===== config.mk =====
export PLATFORM = ihp-sg13g2
export DESIGN_NAME = rf_load_ctrl
export DESIGN_NICKNAME = d
export VERILOG_FILES = /design/src/rtl/rf_load_ctrl.sv
export SDC_FILE = /design/constraint.sdc
export NUM_CORES = 1
export LEC_CHECK = 0
export BUFFER_PORTS_ARGS = -buffer_cell sg13g2_buf_2
export CORE_UTILIZATION = 50
export DETAILED_ROUTE_END_ITERATION = 10
export PLACE_DENSITY = 0.74
export SYNTH_ARGS = -nofsm -noshare
export SYNTH_HDL_FRONTEND = slang
export SYNTH_SLANG_ARGS = --single-unit

===== constraint.sdc =====
create_clock -name CLK -period 1.3 [get_ports CLK]
set_input_delay 0.325 -clock CLK [delete_from_list [all_inputs] [get_ports CLK]]
set_output_delay 0.325 -clock CLK [all_outputs]
set_load 0.01 [all_outputs]

===== src/rtl/rf_load_ctrl.sv =====
// rf_load_ctrl: load/drain sequencer for the systolic-array register file.
// Takes a stream of matrix elements over valid/ready and turns them into RF
// write controls with diagonal skew. It then issues one commit rewrite,
// runs the drain phase that shifts RF contents into the array, and pulses DONE.
//
// Timing: every output is a register. IN_READY and RF_EN are loaded from the
// state being entered, so the handshake lines up with the LOAD state. WRITE,
// REG_SELECT, IDX and DIN show a beat on the edge after it is accepted.
// BUSY, DRAIN_ACTIVE and DONE are loaded from the state being left, so DONE
// shows on the edge that leaves FIN and BUSY is still high alongside it.
module rf_load_ctrl #(
    parameter int DATA_W       = 16,
    parameter int N            = 8,
    parameter int SEL_W        = 4,
    parameter int IDX_W        = 5,
    parameter int DRAIN_CYCLES = 25
) (
    input  logic              CLK,
    input  logic              RST,
    input  logic              START,
    input  logic              IN_VALID,
    output logic              IN_READY,
    input  logic [DATA_W-1:0] IN_DATA,
    output logic              BUSY,
    output logic              DONE,
    output logic              DRAIN_ACTIVE,
    output logic              RF_EN,
    output logic              WRITE,
    output logic [SEL_W-1:0]  REG_SELECT,
    output logic [IDX_W-1:0]  IDX,
    output logic [DATA_W-1:0] DIN
);

    localparam int DRAIN_W = (DRAIN_CYCLES > 1) ? $clog2(DRAIN_CYCLES) : 1;
    localparam logic [SEL_W-1:0]   LAST_REG   = SEL_W'(2 * N - 1);
    localparam logic [SEL_W-1:0]   N_SEL      = SEL_W'(N);
    localparam logic [IDX_W-1:0]   LAST_ELEM  = IDX_W'(N - 1);
    localparam logic [DRAIN_W-1:0] LAST_DRAIN = DRAIN_W'(DRAIN_CYCLES - 1);

    typedef enum logic [2:0] {
        IDLE  = 3'd0,
        LOAD  = 3'd1,
        FLUSH = 3'd2,
        DRAIN = 3'd3,
        FIN   = 3'd4
    } state_t;

    state_t              state, state_d;
    logic [SEL_W-1:0]    reg_cnt, reg_cnt_d;
    logic [IDX_W-1:0]    elem_cnt, elem_cnt_d;
    logic [DRAIN_W-1:0]  drain_cnt, drain_cnt_d;

    logic                in_ready_d, busy_d, done_d, drain_active_d, rf_en_d, write_d;
    logic [SEL_W-1:0]    reg_select_d;
    logic [IDX_W-1:0]    idx_d;
    logic [DATA_W-1:0]   din_d;

    logic [SEL_W-1:0]    reg_lo;
    logic [IDX_W-1:0]    idx_calc;
    logic                accept;
    logic                last_beat;

    // Skew term: registers 0..N-1 (X) and N..2N-1 (W) get the same diagonal offset.
    assign reg_lo    = (reg_cnt >= N_SEL) ? (reg_cnt - N_SEL) : reg_cnt;
    assign idx_calc  = elem_cnt + IDX_W'(reg_lo) + IDX_W'(1);
    assign accept    = (state == LOAD) && IN_VALID && IN_READY;
    assign last_beat = (reg_cnt == LAST_REG) && (elem_cnt == LAST_ELEM);

    // Next-state, counter and next-output decode.
    always_comb begin
        state_d        = state;
        reg_cnt_d      = reg_cnt;
        elem_cnt_d     = elem_cnt;
        drain_cnt_d    = drain_cnt;
        in_ready_d     = 1'b0;
        rf_en_d        = 1'b0;
        write_d        = 1'b0;
        reg_select_d   = REG_SELECT;
        idx_d          = IDX;
        din_d          = DIN;
        busy_d         = (state != IDLE);
        done_d         = 1'b0;
        drain_active_d = 1'b0;

        case (state)
            IDLE: begin
                if (START) begin
                    state_d     = LOAD;
                    in_ready_d  = 1'b1;
                    rf_en_d     = 1'b1;
                    reg_cnt_d   = '0;
                    elem_cnt_d  = '0;
                    drain_cnt_d = '0;
                end
            end
            LOAD: begin
                in_ready_d = 1'b1;
                rf_en_d    = 1'b1;
                if (accept) begin
                    write_d      = 1'b1;
                    reg_select_d = reg_cnt;
                    idx_d        = idx_calc;
                    din_d        = IN_DATA;
                    if (last_beat) begin
                        state_d    = FLUSH;
                        in_ready_d = 1'b0;
                    end else if (elem_cnt == LAST_ELEM) begin
                        elem_cnt_d = '0;
                        reg_cnt_d  = reg_cnt + SEL_W'(1);
                    end else begin
                        elem_cnt_d = elem_cnt + IDX_W'(1);
                    end
                end
            end
            FLUSH: begin
                write_d     = 1'b1;
                rf_en_d     = 1'b1;
                drain_cnt_d = '0;
                state_d     = DRAIN;
            end
            DRAIN: begin
                rf_en_d        = 1'b1;
                drain_active_d = 1'b1;
                if (drain_cnt == LAST_DRAIN) begin
                    state_d = FIN;
                end else begin
                    drain_cnt_d = drain_cnt + DRAIN_W'(1);
                end
            end
            FIN: begin
                done_d  = 1'b1;
                state_d = IDLE;
            end
            default: begin
                state_d = IDLE;
            end
        endcase
    end

    // State, counters and all outputs; reset abandons any job in progress.
    always_ff @(posedge CLK) begin
        if (RST) begin
            state        <= IDLE;
            reg_cnt      <= '0;
            elem_cnt     <= '0;
            drain_cnt    <= '0;
            IN_READY     <= 1'b0;
            BUSY         <= 1'b0;
            DONE         <= 1'b0;
            DRAIN_ACTIVE <= 1'b0;
            RF_EN        <= 1'b0;
            WRITE        <= 1'b0;
            REG_SELECT   <= '0;
            IDX          <= '0;
            DIN          <= '0;
        end else begin
            state        <= state_d;
            reg_cnt      <= reg_cnt_d;
            elem_cnt     <= elem_cnt_d;
            drain_cnt    <= drain_cnt_d;
            IN_READY     <= in_ready_d;
            BUSY         <= busy_d;
            DONE         <= done_d;
            DRAIN_ACTIVE <= drain_active_d;
            RF_EN        <= rf_en_d;
            WRITE        <= write_d;
            REG_SELECT   <= reg_select_d;
            IDX          <= idx_d;
            DIN          <= din_d;
        end
    end

endmodule


=== After elaboration in Yosys (flattened, before gate mapping) ===
Cells that the tools add are included.

* Bits in registers: 48
* Input port bits: 20
* Output and inout bits: 31

* Muxes and demuxes: 27
* Add/subtract/negate cells: 6
* Reduce and logical (&&, ||, !) cells: 13
* Order comparisons: 1
* Eq/ne operators: 14

{| class="wikitable"
|+ Operators with widths
! kind !! number
|-
| 5-bit 2-to-1 mux || 5
|-
| 4-bit 2-to-1 mux || 5
|-
| 5-bit by 1-bit adder with 5-bit output, second input constant || 3
|-
| 5-bit one-hot mux with 3 select lines || 1
|-
| 3-bit 2-to-1 mux || 4
|-
| 2-bit != test, second input constant || 6
|-
| 3-bit one-hot mux with 4 select lines || 1
|-
| 5-bit one-hot mux with 2 select lines || 1
|-
| 4-bit one-hot mux with 2 select lines || 1
|-
| 4-bit AND reduction || 2
|-
| 3-bit by 2-bit == test with 1-bit output, second input constant || 2
|-
| 1-bit 2-to-1 mux || 6
|-
| 1-bit one-hot mux with 2 select lines || 3
|-
| 3-bit nonzero test || 2
|-
| 5-bit by 4-bit adder with 5-bit output || 1
|-
| 5-bit by 3-bit == test with 1-bit output, second input constant || 1
|-
| 5-bit == test, second input constant || 1
|-
| 5-bit AND reduction || 1
|-
| 4-bit by 1-bit adder with 4-bit output, second input constant || 1
|-
| 4-bit == test, second input constant || 1
|-
| 4-bit >= comparator, second input constant || 1
|-
| 4-bit subtractor, second input constant || 1
|-
| 3-bit by 1-bit == test with 1-bit output, second input constant || 1
|-
| 3-bit == test, second input constant || 1
|-
| other kinds (7) || 9
|}

=== Logic depth before layout (Yosys ltp) ===
Gate-level depths: netlist (run 1).

* Depth after elaboration: 5
* Mapped depth: 7

=== Worst setup path after synthesis (run 1) ===
Ideal clock, no wire load.

* Kind: input to register
* Start: in IN_VALID
* End: reg elem_cnt[2]
* Library setup time: 0.118 ns
* Arrival: 0.957 ns
* Setup slack: 0.225 ns
* Stages: 5
* Path through: nand3_1 -> a21o_1 -> a21oi_2 -> nand3_1 -> mux2_1

* Longest elaborated chain between the ends: 4

{| class="wikitable"
|+ Ends and longest elaborated chain
! what !! RTL line !! RTL
|-
| from (decl) || 21 || <nowiki>input logic IN_VALID,</nowiki>
|-
| 1-bit logical AND (2 in a row) || 66 || <nowiki>assign accept = (state == LOAD) && IN_VALID && IN_READY;</nowiki>
|-
| 2-bit != test (no source line) || -- ||
|-
| 4-bit AND reduction (no source line) || -- ||
|-
| to (signal assigned) || 159 || <nowiki>elem_cnt <= elem_cnt_d;</nowiki>
|-
| to (decl) || 50 || <nowiki>logic [IDX_W-1:0] elem_cnt, elem_cnt_d;</nowiki>
|}

No other way between the ends.
A chain may end at the register's enable or synchronous reset.

=== Final worst setup path (run 1) ===
* Start: reg state[2]
* End: reg DIN[7]

* Longest elaborated chain between the ends: 4

{| class="wikitable"
|+ Ends and longest elaborated chain
! what !! RTL line !! RTL
|-
| from (decl) || 48 || <nowiki>state_t state, state_d;</nowiki>
|-
| from (signal assigned) || 157 || <nowiki>state <= state_d;</nowiki>
|-
| 3-bit by 1-bit == test with 1-bit output * || 66, 85 ||
|-
| 1-bit logical AND (2 in a row) || 66 ||
|-
| 2-bit AND reduction (no source line) * || -- ||
|-
| to (signal assigned) || 169 || <nowiki>DIN <= din_d;</nowiki>
|-
| to (decl) || 31 || <nowiki>output logic [DATA_W-1:0] DIN</nowiki>
|}

Mark *: on every way between the ends. The rest lies on a longest branch, timed or not.

==> results of run 1 <==
[flip-flops by register name, indices dropped and copies added (netlist names)]
name	flops
RF_EN	1
REG_SELECT	4
BUSY	1
DONE	1
IN_READY	1
WRITE	1
DIN	16
state	3
DRAIN_ACTIVE	1
drain_cnt	5
reg_cnt	4
IDX	5
elem_cnt	5
[area by class of cell]
cell class                 instances  area, µm²  share of cell area, %
inverter                           6       32.7                  0.606
clock buffer                       9        131                   2.42
tie                               48        348                   6.46
timing repair buffer              80        706                   13.1
multi-input combinational        197       1820                   33.8
sequential                        48       2350                   43.6
[worst max-delay path, stage by stage, from the launching register on]
cell and delay, ns:
dfrbpq_1 0.23, or2_2 0.19, nor2_2 0.06, and3_1 0.17, buf_8 0.10, buf_2 0.13, nand2_1 0.08, a21oi_1 0.08
[stage by stage]
stage	instance area, µm²	hold slack, ns	setup slack (ns)	cells
after detailed placement	5260	0.285	0.126	379
final	5390	0.266	0.134	388
after CTS	5390	0.256	0.120	388
after global routing	5390	0.244	0.0259	388
after floorplan	4800	0.272	0.225	316
after global placement	5260	0.284	0.143	379
[how the worst max path moves through the flow]
stage	cells past startpoint	start	to	slack, ns
3_3_place_gp	6	state[0]	elem_cnt[1]	0.14
4_1_cts	6	state[0]	elem_cnt[1]	0.12
6_report	7	state[2]	DIN[7]	0.13
5_1_grt	6	state[0]	elem_cnt[1]	0.03
2_1_floorplan	5	IN_VALID	elem_cnt[2]	0.23
3_5_place_dp	6	START	drain_cnt[0]	0.13
[layout by cell type (no fill, tap or decap), drive strengths merged]
| master | count |
|---|---|
| a21o | 4 |
| a21oi | 39 |
| a221oi | 2 |
| a22oi | 1 |
| and2 | 4 |
| and3 | 4 |
| buf | 89 |
| dfrbpq | 48 |
| inv | 6 |
| mux2 | 3 |
| nand2 | 48 |
| nand2b | 2 |
| nand3 | 10 |
| nand3b | 1 |
| nand4 | 7 |
| nor2 | 29 |
| nor2b | 2 |
| nor3 | 14 |
| nor4 | 2 |
| o21ai | 10 |
| or2 | 5 |
| or3 | 1 |
| tiehi | 48 |
| xnor2 | 4 |
| xor2 | 5 |
[cell families (layout without fill, tap and decap cells)]
family / Yosys count / in the layout / synth area share [%]
AND/OR/NAND/NOR: 129 / 129 / 24.5
XOR/XNOR: 9 / 9 / 2.93
AO/OA/AOI/OAI: 56 / 56 / 12.1
buffers and inverters: 23 / 95 / 6.27
flip-flops: 48 / 48 / 52.7
other: 1 / 48 / 0.163
multiplexers: 3 / 3 / 1.22
[metal layers]
metal | global-route usage, % | share of wire (%) | vias to the layer above
Metal1 | - | - | 1142
Metal2 | 17.0 | 52 | 880
Metal3 | 10.3 | 46 | 31
Metal4 | 0 | 2.0 | 0
Metal5 | 0 | 0 | -
[cell usage after synthesis]
cell	n	area (µm²)
inv_1	6	32.7
a21oi_2	1	14.5
or2_2	2	21.8
or2_1	3	27.2
a22oi_1	1	10.8
xor2_1	5	72.6
buf_8	7	165
o21ai_1	10	90.7
nand2_1	48	348
nand3b_1	1	12.7
nor2b_1	2	18.1
nand4_1	7	76.2
and2_1	4	36.3
a221oi_1	2	29.0
dfrbpq_1	48	2350
mux2_1	3	54.4
a21o_1	4	50.8
a21oi_1	38	345
nor2_1	27	196
tiehi	1	7.26
nor3_1	12	109
nor3_2	2	32.7
nor2_2	2	21.8
buf_1	5	36.3
and3_1	4	50.8
nand2b_1	2	18.1
or3_1	1	12.7
nand3_1	10	90.7
nor4_1	2	21.8
buf_2	5	45.4
xnor2_1	4	58.1
[power breakdown]
group	switching (mW)	total (mW)	internal, mW
sequential	0.0114	2.04	2.03
combinational	0.113	0.187	0.0745
clock	0.300	0.555	0.254
==> results.cfg, run 1 <==
[outcome]
outcome = complete, no violations

[floorplanning]
top_level_ports = 51
die_area_um2 = 16800
core_um2 = 8530
start_util_pct = 52.2
taps = 0
rows = 24
die_h_um = 129
fp.dieW_um = 129

[cts]
cts_tree = built
hold_buffers = 0
cts_setup_buffers = 0
clkLatencyLatePin_ns = 0.22
clk_pin_slew_worst_paths_ns = 0.05
htreeDepth = 3
clock-root-buffer = buf_4
cts_buffers = 9
cts_resized = 0
clockBufferDepth = 2
cts_sinks = 48

[routing]
drt.antenna.violating_nets = 0
totalWireLength_um = 7830
wl_metal4_um = 158
viasPerCell = 5.29
dr.pass1.iters = 4
drc_errors = 0
wl_metal3_um = 3600
vias = 2053
routedLengthmetal2_um = 4080
wire_per_inst_um = 20.2
drt-initial-drc-count = 114

[cells_and_area]
layout-area-overhead-vs-synth_pct = 20.9
fin_nets = 410
final_util_pct = 63.1
layout-drive-gt1-share_pct = 19.1
fillerInstances = 453
antenna_cells = 0

[synthesis]
synth-seq-area-share_pct = 52.7
yosys_register_bits = 48
syn_area_um2 = 4460
synthCells = 269
syn_avg_cell_area_um2 = 16.6
yosys_warnings = 1
ys_types = 31

[worst_hold_path]
holdPathStages = 3
min_to = DIN[1]
hp-class = primary input to flip-flop
hp-start = IN_DATA[1]

[sta]
slew_headroom_pct = 89.0
rsz0062_at_grt = false
finalCritPeriodShare_pct = 89.7
drv_fanout = 0
hold_viol_final = 0
min_period_ns = 1.17
finalSetupViolCount = 0
drv_slew = 0
setup_tns_ns = 0
tightest_slew_ns = 0.277
finClkSkew_ns = 0.00369
max_freq_mhz = 858

[global_route]
grt_antenna_before_repair = 0
grt_usage_pct = 6.62
grt_max_degree = 9
grt.overflow.total = 0
grt_pass1_vias = 2093
grt_pass1_wl_um = 12400

[placement]
port_buffers = 50
dpl.hpwl_um = 6310
gp_congestion = 0.463

[critical_path]
required_ns = 1.40
end_kind = flip-flop
cp.arrival_ns = 1.27
startpoint_type = flip-flop
ff2ff_path_depth = 7
r2r_start = state[2]
rr_endpoint = DIN[7]
rrSetupSlack_ns = 0.13
crit_fanout = 8
crit_type = flip-flop to flip-flop

[power]
peakVddDrop_uv = 13500
power_mw = 2.78
cellLeakagePower_nw = 220
p_per_area_nw_per_um2 = 516

[job]
maxCapViolations = 0
(Power assumes the default switching activity.)
==> run 2: changes to the inputs <==
--- a/config.mk
+++ b/config.mk
@@ -9,6 +9,7 @@
 export CORE_UTILIZATION = 50
 export DETAILED_ROUTE_END_ITERATION = 10
 export PLACE_DENSITY = 0.74
+export REMOVE_ABC_BUFFERS = 1
 export SYNTH_ARGS = -nofsm -noshare
 export SYNTH_HDL_FRONTEND = slang
 export SYNTH_SLANG_ARGS = --single-unit
==> run 2 against run 1 <==
Cell count shrank 0.52%. Cell area fell by 0.67%. Count of clock-buffer cells in the layout unchanged. Largest cell class unchanged. Clock power rose by 2%. Wire length is 0.92% lower. Register-to-register slack is essentially flat. Critical path type unchanged. Sequential power about the same. Combinational power barely moved.
==> results.cfg, run 2 (same netlist as run 1, synthesis figures left out) <==
[outcome]
outcome = complete, no violations

[sta]
rsz0062_at_grt = false
slew_headroom_pct = 88.3
tightest_slew_ns = 0.294
drv_fanout = 0
finClkSkew_ns = 0.00504
max_freq_mhz = 860
setup_tns_ns = 0
timing.hold.ws_ns = 0.266
hold_viol_final = 0
finalCritPeriodShare_pct = 89.5
worst_slack_ns = 0.137
drv_slew = 0
min_period_ns = 1.16
finalSetupViolCount = 0

[critical_path]
critical_path.top_delay_family = simple AND/OR/NAND/NOR gates
cp_slowest_cell = nand4_1
cp.arrival_ns = 1.26
startpoint_type = flip-flop
r2r_start = reg_cnt[1]
crit_type = flip-flop to flip-flop
rr_endpoint = state[1]
end_kind = flip-flop
required_ns = 1.40
crit_buf_inv = 0
rrSetupSlack_ns = 0.14
slowest_delay_ns = 0.31
crit_fanout = 6
ff2ff_path_depth = 4
cp_cell_sequence = nand4_1 -> or2_2 -> a22oi_1 -> nor2b_1
critPathLaunch = reg_cnt[1]

[job]
maxCapViolations = 0

[cells_and_area]
layout_commonest_cell = buf_2
final-instance-count-excl-fill = 386
final_cell_mix = 53 x buf_2, 48 x dfrbpq_1, 48 x tiehi, 48 x nand2_1, 38 x a21oi_1
fin_nets = 408
antenna_cells = 0
fillerInstances = 451
largest_reg_flops = 16
layout-drive-gt1-share_pct = 18.1
regMostFlops = DIN
layout-area-overhead-vs-synth_pct = 20.1

[global_route]
grt_max_degree = 9
grt_antenna_before_repair = 0
grt_pass1_wl_um = 12600
grt.overflow.total = 0
grt_pass1_vias = 2192
grt_usage_pct = 6.67

[floorplanning]
die_h_um = 129
die_area_um2 = 16800
rows = 24
top_level_ports = 51
core_um2 = 8530
start_util_pct = 52.2
fp.dieW_um = 129
taps = 0

[routing]
drt-initial-drc-count = 102
wire_per_inst_um = 20.1
vias = 2053
dr.pass1.iters = 4
drc_errors = 0
drt.antenna.violating_nets = 0
viasPerCell = 5.32
totalWireLength_um = 7760

[placement]
gp_congestion = 0.480
dpl.hpwl_um = 6240
place_inst = 377
dp_slack_ns = 0.101
port_buffers = 50

[cts]
cts_sinks = 48
clk_pin_slew_worst_paths_ns = 0.05
clkLatencyLatePin_ns = 0.23
hold_buffers = 0
cts_buffers = 9
htreeDepth = 3
cts_tree = built
clockBufferDepth = 2
cts_setup_buffers = 0
clock-root-buffer = buf_4

[worst_hold_path]
hp-class = primary input to flip-flop
hp-start = IN_DATA[8]
min_to = DIN[8]
holdPathStages = 3

[power]
p_per_area_nw_per_um2 = 521
cellLeakagePower_nw = 221
peakVddDrop_uv = 6460
==> run 2: cell count changes in the layout (fill, tap and decap cells not counted), sizes merged <==
cell | previous run | this run
buf | 89 | 87
==> run 2: final cells by class <==
class | count | area, µm² | area share (%)
multi-input combinational | 197 | 1830 | 34.1
inverter | 6 | 32.7 | 0.610
timing repair buffer | 78 | 662 | 12.4
sequential | 48 | 2350 | 43.9
tie | 48 | 348 | 6.51
clock buffer | 9 | 131 | 2.44
==> run 2: how the worst max path moves through the flow <==
stage	endpoint	slack [ns]	cells past startpoint
after floorplan	reg_cnt[1]	-0.29	5
after global placement	DIN[6]	0.15	6
after detailed placement	drain_cnt[0]	0.10	6
after CTS	DIN[5]	0.12	6
after global routing	drain_cnt[0]	0.008	5
final	state[1]	0.14	4
==> run 2: metrics by stage <==
stage | utilization (%) | total power [mW] | cell area [µm²]
floorplan | - | 2.16 | 4550
global placement | 61.1 | 2.24 | 5210
detailed placement | 61.1 | 2.25 | 5210
CTS | 62.6 | 2.80 | 5340
global route | 62.7 | 2.88 | 5350
finish | 62.7 | 2.79 | 5350
==> run 2: layer usage <==
metal	wire length (µm)	track usage, %	share of wire, %	vias up
Metal1	-	-	-	1137
Metal2	3980	15.9	51	892
Metal3	3720	11.2	48	24
Metal4	64	0.143	0.82	0
Metal5	0	0	0	-
==> run 2: repair_timing <==
action                                  4_1_cts  5_1_grt
hold endpoints to repair                      0        0
endpoints found under the setup margin        0        3
gates resized for setup                       0        2
==> run 2: where the power goes <==
group          internal (mW)  total (mW)  switching [mW]
Combinational         0.0720       0.185           0.113
Sequential              2.03        2.04          0.0105
Clock                  0.255       0.564           0.309
==> run 2: worst reg2reg max path: cells and delay by family, from the launching register on <==
family	cells	stage delay [ns]
compound gates	1	0.12
flops	1	0.25
simple gates	3	0.68
==> run 3: changes to the inputs <==
==> constraint.sdc (replaced) <==
create_clock -name CLK -period 1.2 [get_ports CLK]
set_input_delay 0.3 -clock CLK [delete_from_list [all_inputs] [get_ports CLK]]
set_output_delay 0.3 -clock CLK [all_outputs]
set_load 0.01 [all_outputs]
==> run 3 against run 2 <==
First-iteration DRC count is 9.8% lower. Setup slack got worse by 0.063 ns. Combinational power is 15% higher. Sequential power is 8% higher. Clock skew fell by 0.0014 ns. Cell count increased by 0.52%. Count of clock-buffer cells in the layout did not move. Wire length shrank 0.62%. Critical path type unchanged. Worst hold slack worse by 0.036 ns. Sequential cell count unchanged.
==> results.cfg, run 3 (same netlist as run 1, synthesis figures left out) <==
[power]
power_mw = 3.03
swShare_pct = 15.6
p_comb_share_pct = 7.0
p_per_area_nw_per_um2 = 558
power.switching_mw = 0.472
clkPwrFrac_pct = 20.2
peakVddDrop_uv = 9010
internal_power_mw = 2.56
cellLeakagePower_nw = 216
power_frac_seq_pct = 72.8

[cts]
clock-root-buffer = buf_4
clk_pin_slew_worst_paths_ns = 0.05
hold_buffers = 0
clockBufferDepth = 2
cts_sinks = 48
cts_buffers = 9
cts_setup_buffers = 0
htreeDepth = 3
cts_resized = 0
clkLatencyLatePin_ns = 0.23
cts_tree = built

[critical_path]
end_kind = flip-flop
startpoint_type = flip-flop
required_ns = 1.31
critical_path.top_delay_family = simple AND/OR/NAND/NOR gates
crit_fanout = 8
rrSetupSlack_ns = 0.07
cp.arrival_ns = 1.24
slowest_delay_ns = 0.19
cp_cell_sequence = buf_2 -> nor2_2 -> nand4_1 -> buf_8 -> nor3_2 -> and2_1 -> mux2_1
crit_buf_inv = 2
cp_slowest_cell = dfrbpq_1
crit_type = flip-flop to flip-flop

[floorplanning]
die_area_um2 = 16800
die_h_um = 129
rows = 24
start_util_pct = 52.2
core_um2 = 8530
taps = 0
top_level_ports = 51
fp.dieW_um = 129

[global_route]
grt.overflow.total = 0
grt_antenna_before_repair = 0
grt_pass1_vias = 2059
grt_max_degree = 9
use_metal2_pct = 16.1
grt_pass1_wl_um = 12100
grt_use_metal4_pct = 0
busiest_layer = Metal2
grt_usage_pct = 6.42
grt_use_metal3_pct = 10.3

[sta]
min_period_ns = 1.13
finalSetupViolCount = 0
finalCritPeriodShare_pct = 93.8
finClkSkew_ns = 0.00369
max_freq_mhz = 888
drv_fanout = 0
drv_slew = 0
setup_tns_ns = 0
rsz0062_at_grt = false
tightest_slew_ns = 0.270
slew_headroom_pct = 89.2
hold_viol_final = 0

[cells_and_area]
regMostFlops = DIN
final-instance-count-excl-fill = 388
fillerInstances = 452
final_cell_mix = 57 x buf_2, 48 x dfrbpq_1, 48 x tiehi, 48 x nand2_1, 38 x a21oi_1
layout-area-overhead-vs-synth_pct = 22.0
ff_latch_area_um2 = 2350
layout-drive-gt1-share_pct = 20.4
antenna_cells = 0
largest_reg_flops = 16
multi_input_area_um2 = 1830
fin_nets = 410
layout_commonest_cell = buf_2

[routing]
totalWireLength_um = 7710
drt.antenna.violating_nets = 0
viasPerCell = 5.35
drc_errors = 0
wire_per_inst_um = 19.9
vias = 2074
dr.pass1.iters = 4
drt-initial-drc-count = 92

[job]
maxCapViolations = 0

[worst_hold_path]
hp-class = primary input to flip-flop

[outcome]
outcome = complete, no violations

[placement]
port_buffers = 50
gp_congestion = 0.480
dpl.hpwl_um = 6100
place_inst = 379
[run 3: cell count changes in the layout (fill, tap and decap cells not counted), sizes merged]
| cell | previous run | this run |
|---|---|---|
| buf | 87 | 89 |
[run 3: final cells by class]
class                      count  area share (%)
tie                           48            6.40
clock buffer                   9            2.40
inverter                       6           0.600
multi-input combinational    197            33.6
sequential                    48            43.2
timing repair buffer          80            13.8
[run 3: stage by stage]
stage / cell area, µm² / hold WS, ns / setup slack, ns / util [%]
global route: 5440 / 0.212 / 0.00380 / 63.7
CTS: 5430 / 0.221 / 0.0500 / 63.6
floorplan: 4550 / 0.272 / -0.392 / -
detailed placement: 5300 / 0.287 / 0.0491 / 62.1
finish: 5440 / 0.231 / 0.0738 / 63.7
global placement: 5300 / 0.283 / 0.0654 / 62.1
[run 3: layer usage]
layer   share of wire [%]  routed length (µm)  vias up
Metal1                  -                   -     1144
Metal5                  0                   0        -
Metal2                 52                4020      901
Metal4                1.3                 100        0
Metal3                 47                3590       29
[run 3: final timing paths]
path | from | endpoint | cells past startpoint
min | RST | WRITE | 2
max | state[1] | reg_cnt[1] | 7
max reg2reg | state[1] | reg_cnt[1] | 7
min reg2reg | DIN[4] | DIN[4] | 2
[run 3: power by group through the flow]
stage / Sequential [mW] / Clock [mW] / Combinational [mW]
floorplan: 2.25 / 0 / 0.0940
global placement: 2.24 / 0 / 0.207
detailed placement: 2.24 / 0 / 0.210
CTS: 2.21 / 0.628 / 0.210
global route: 2.21 / 0.690 / 0.238
finish: 2.21 / 0.612 / 0.213
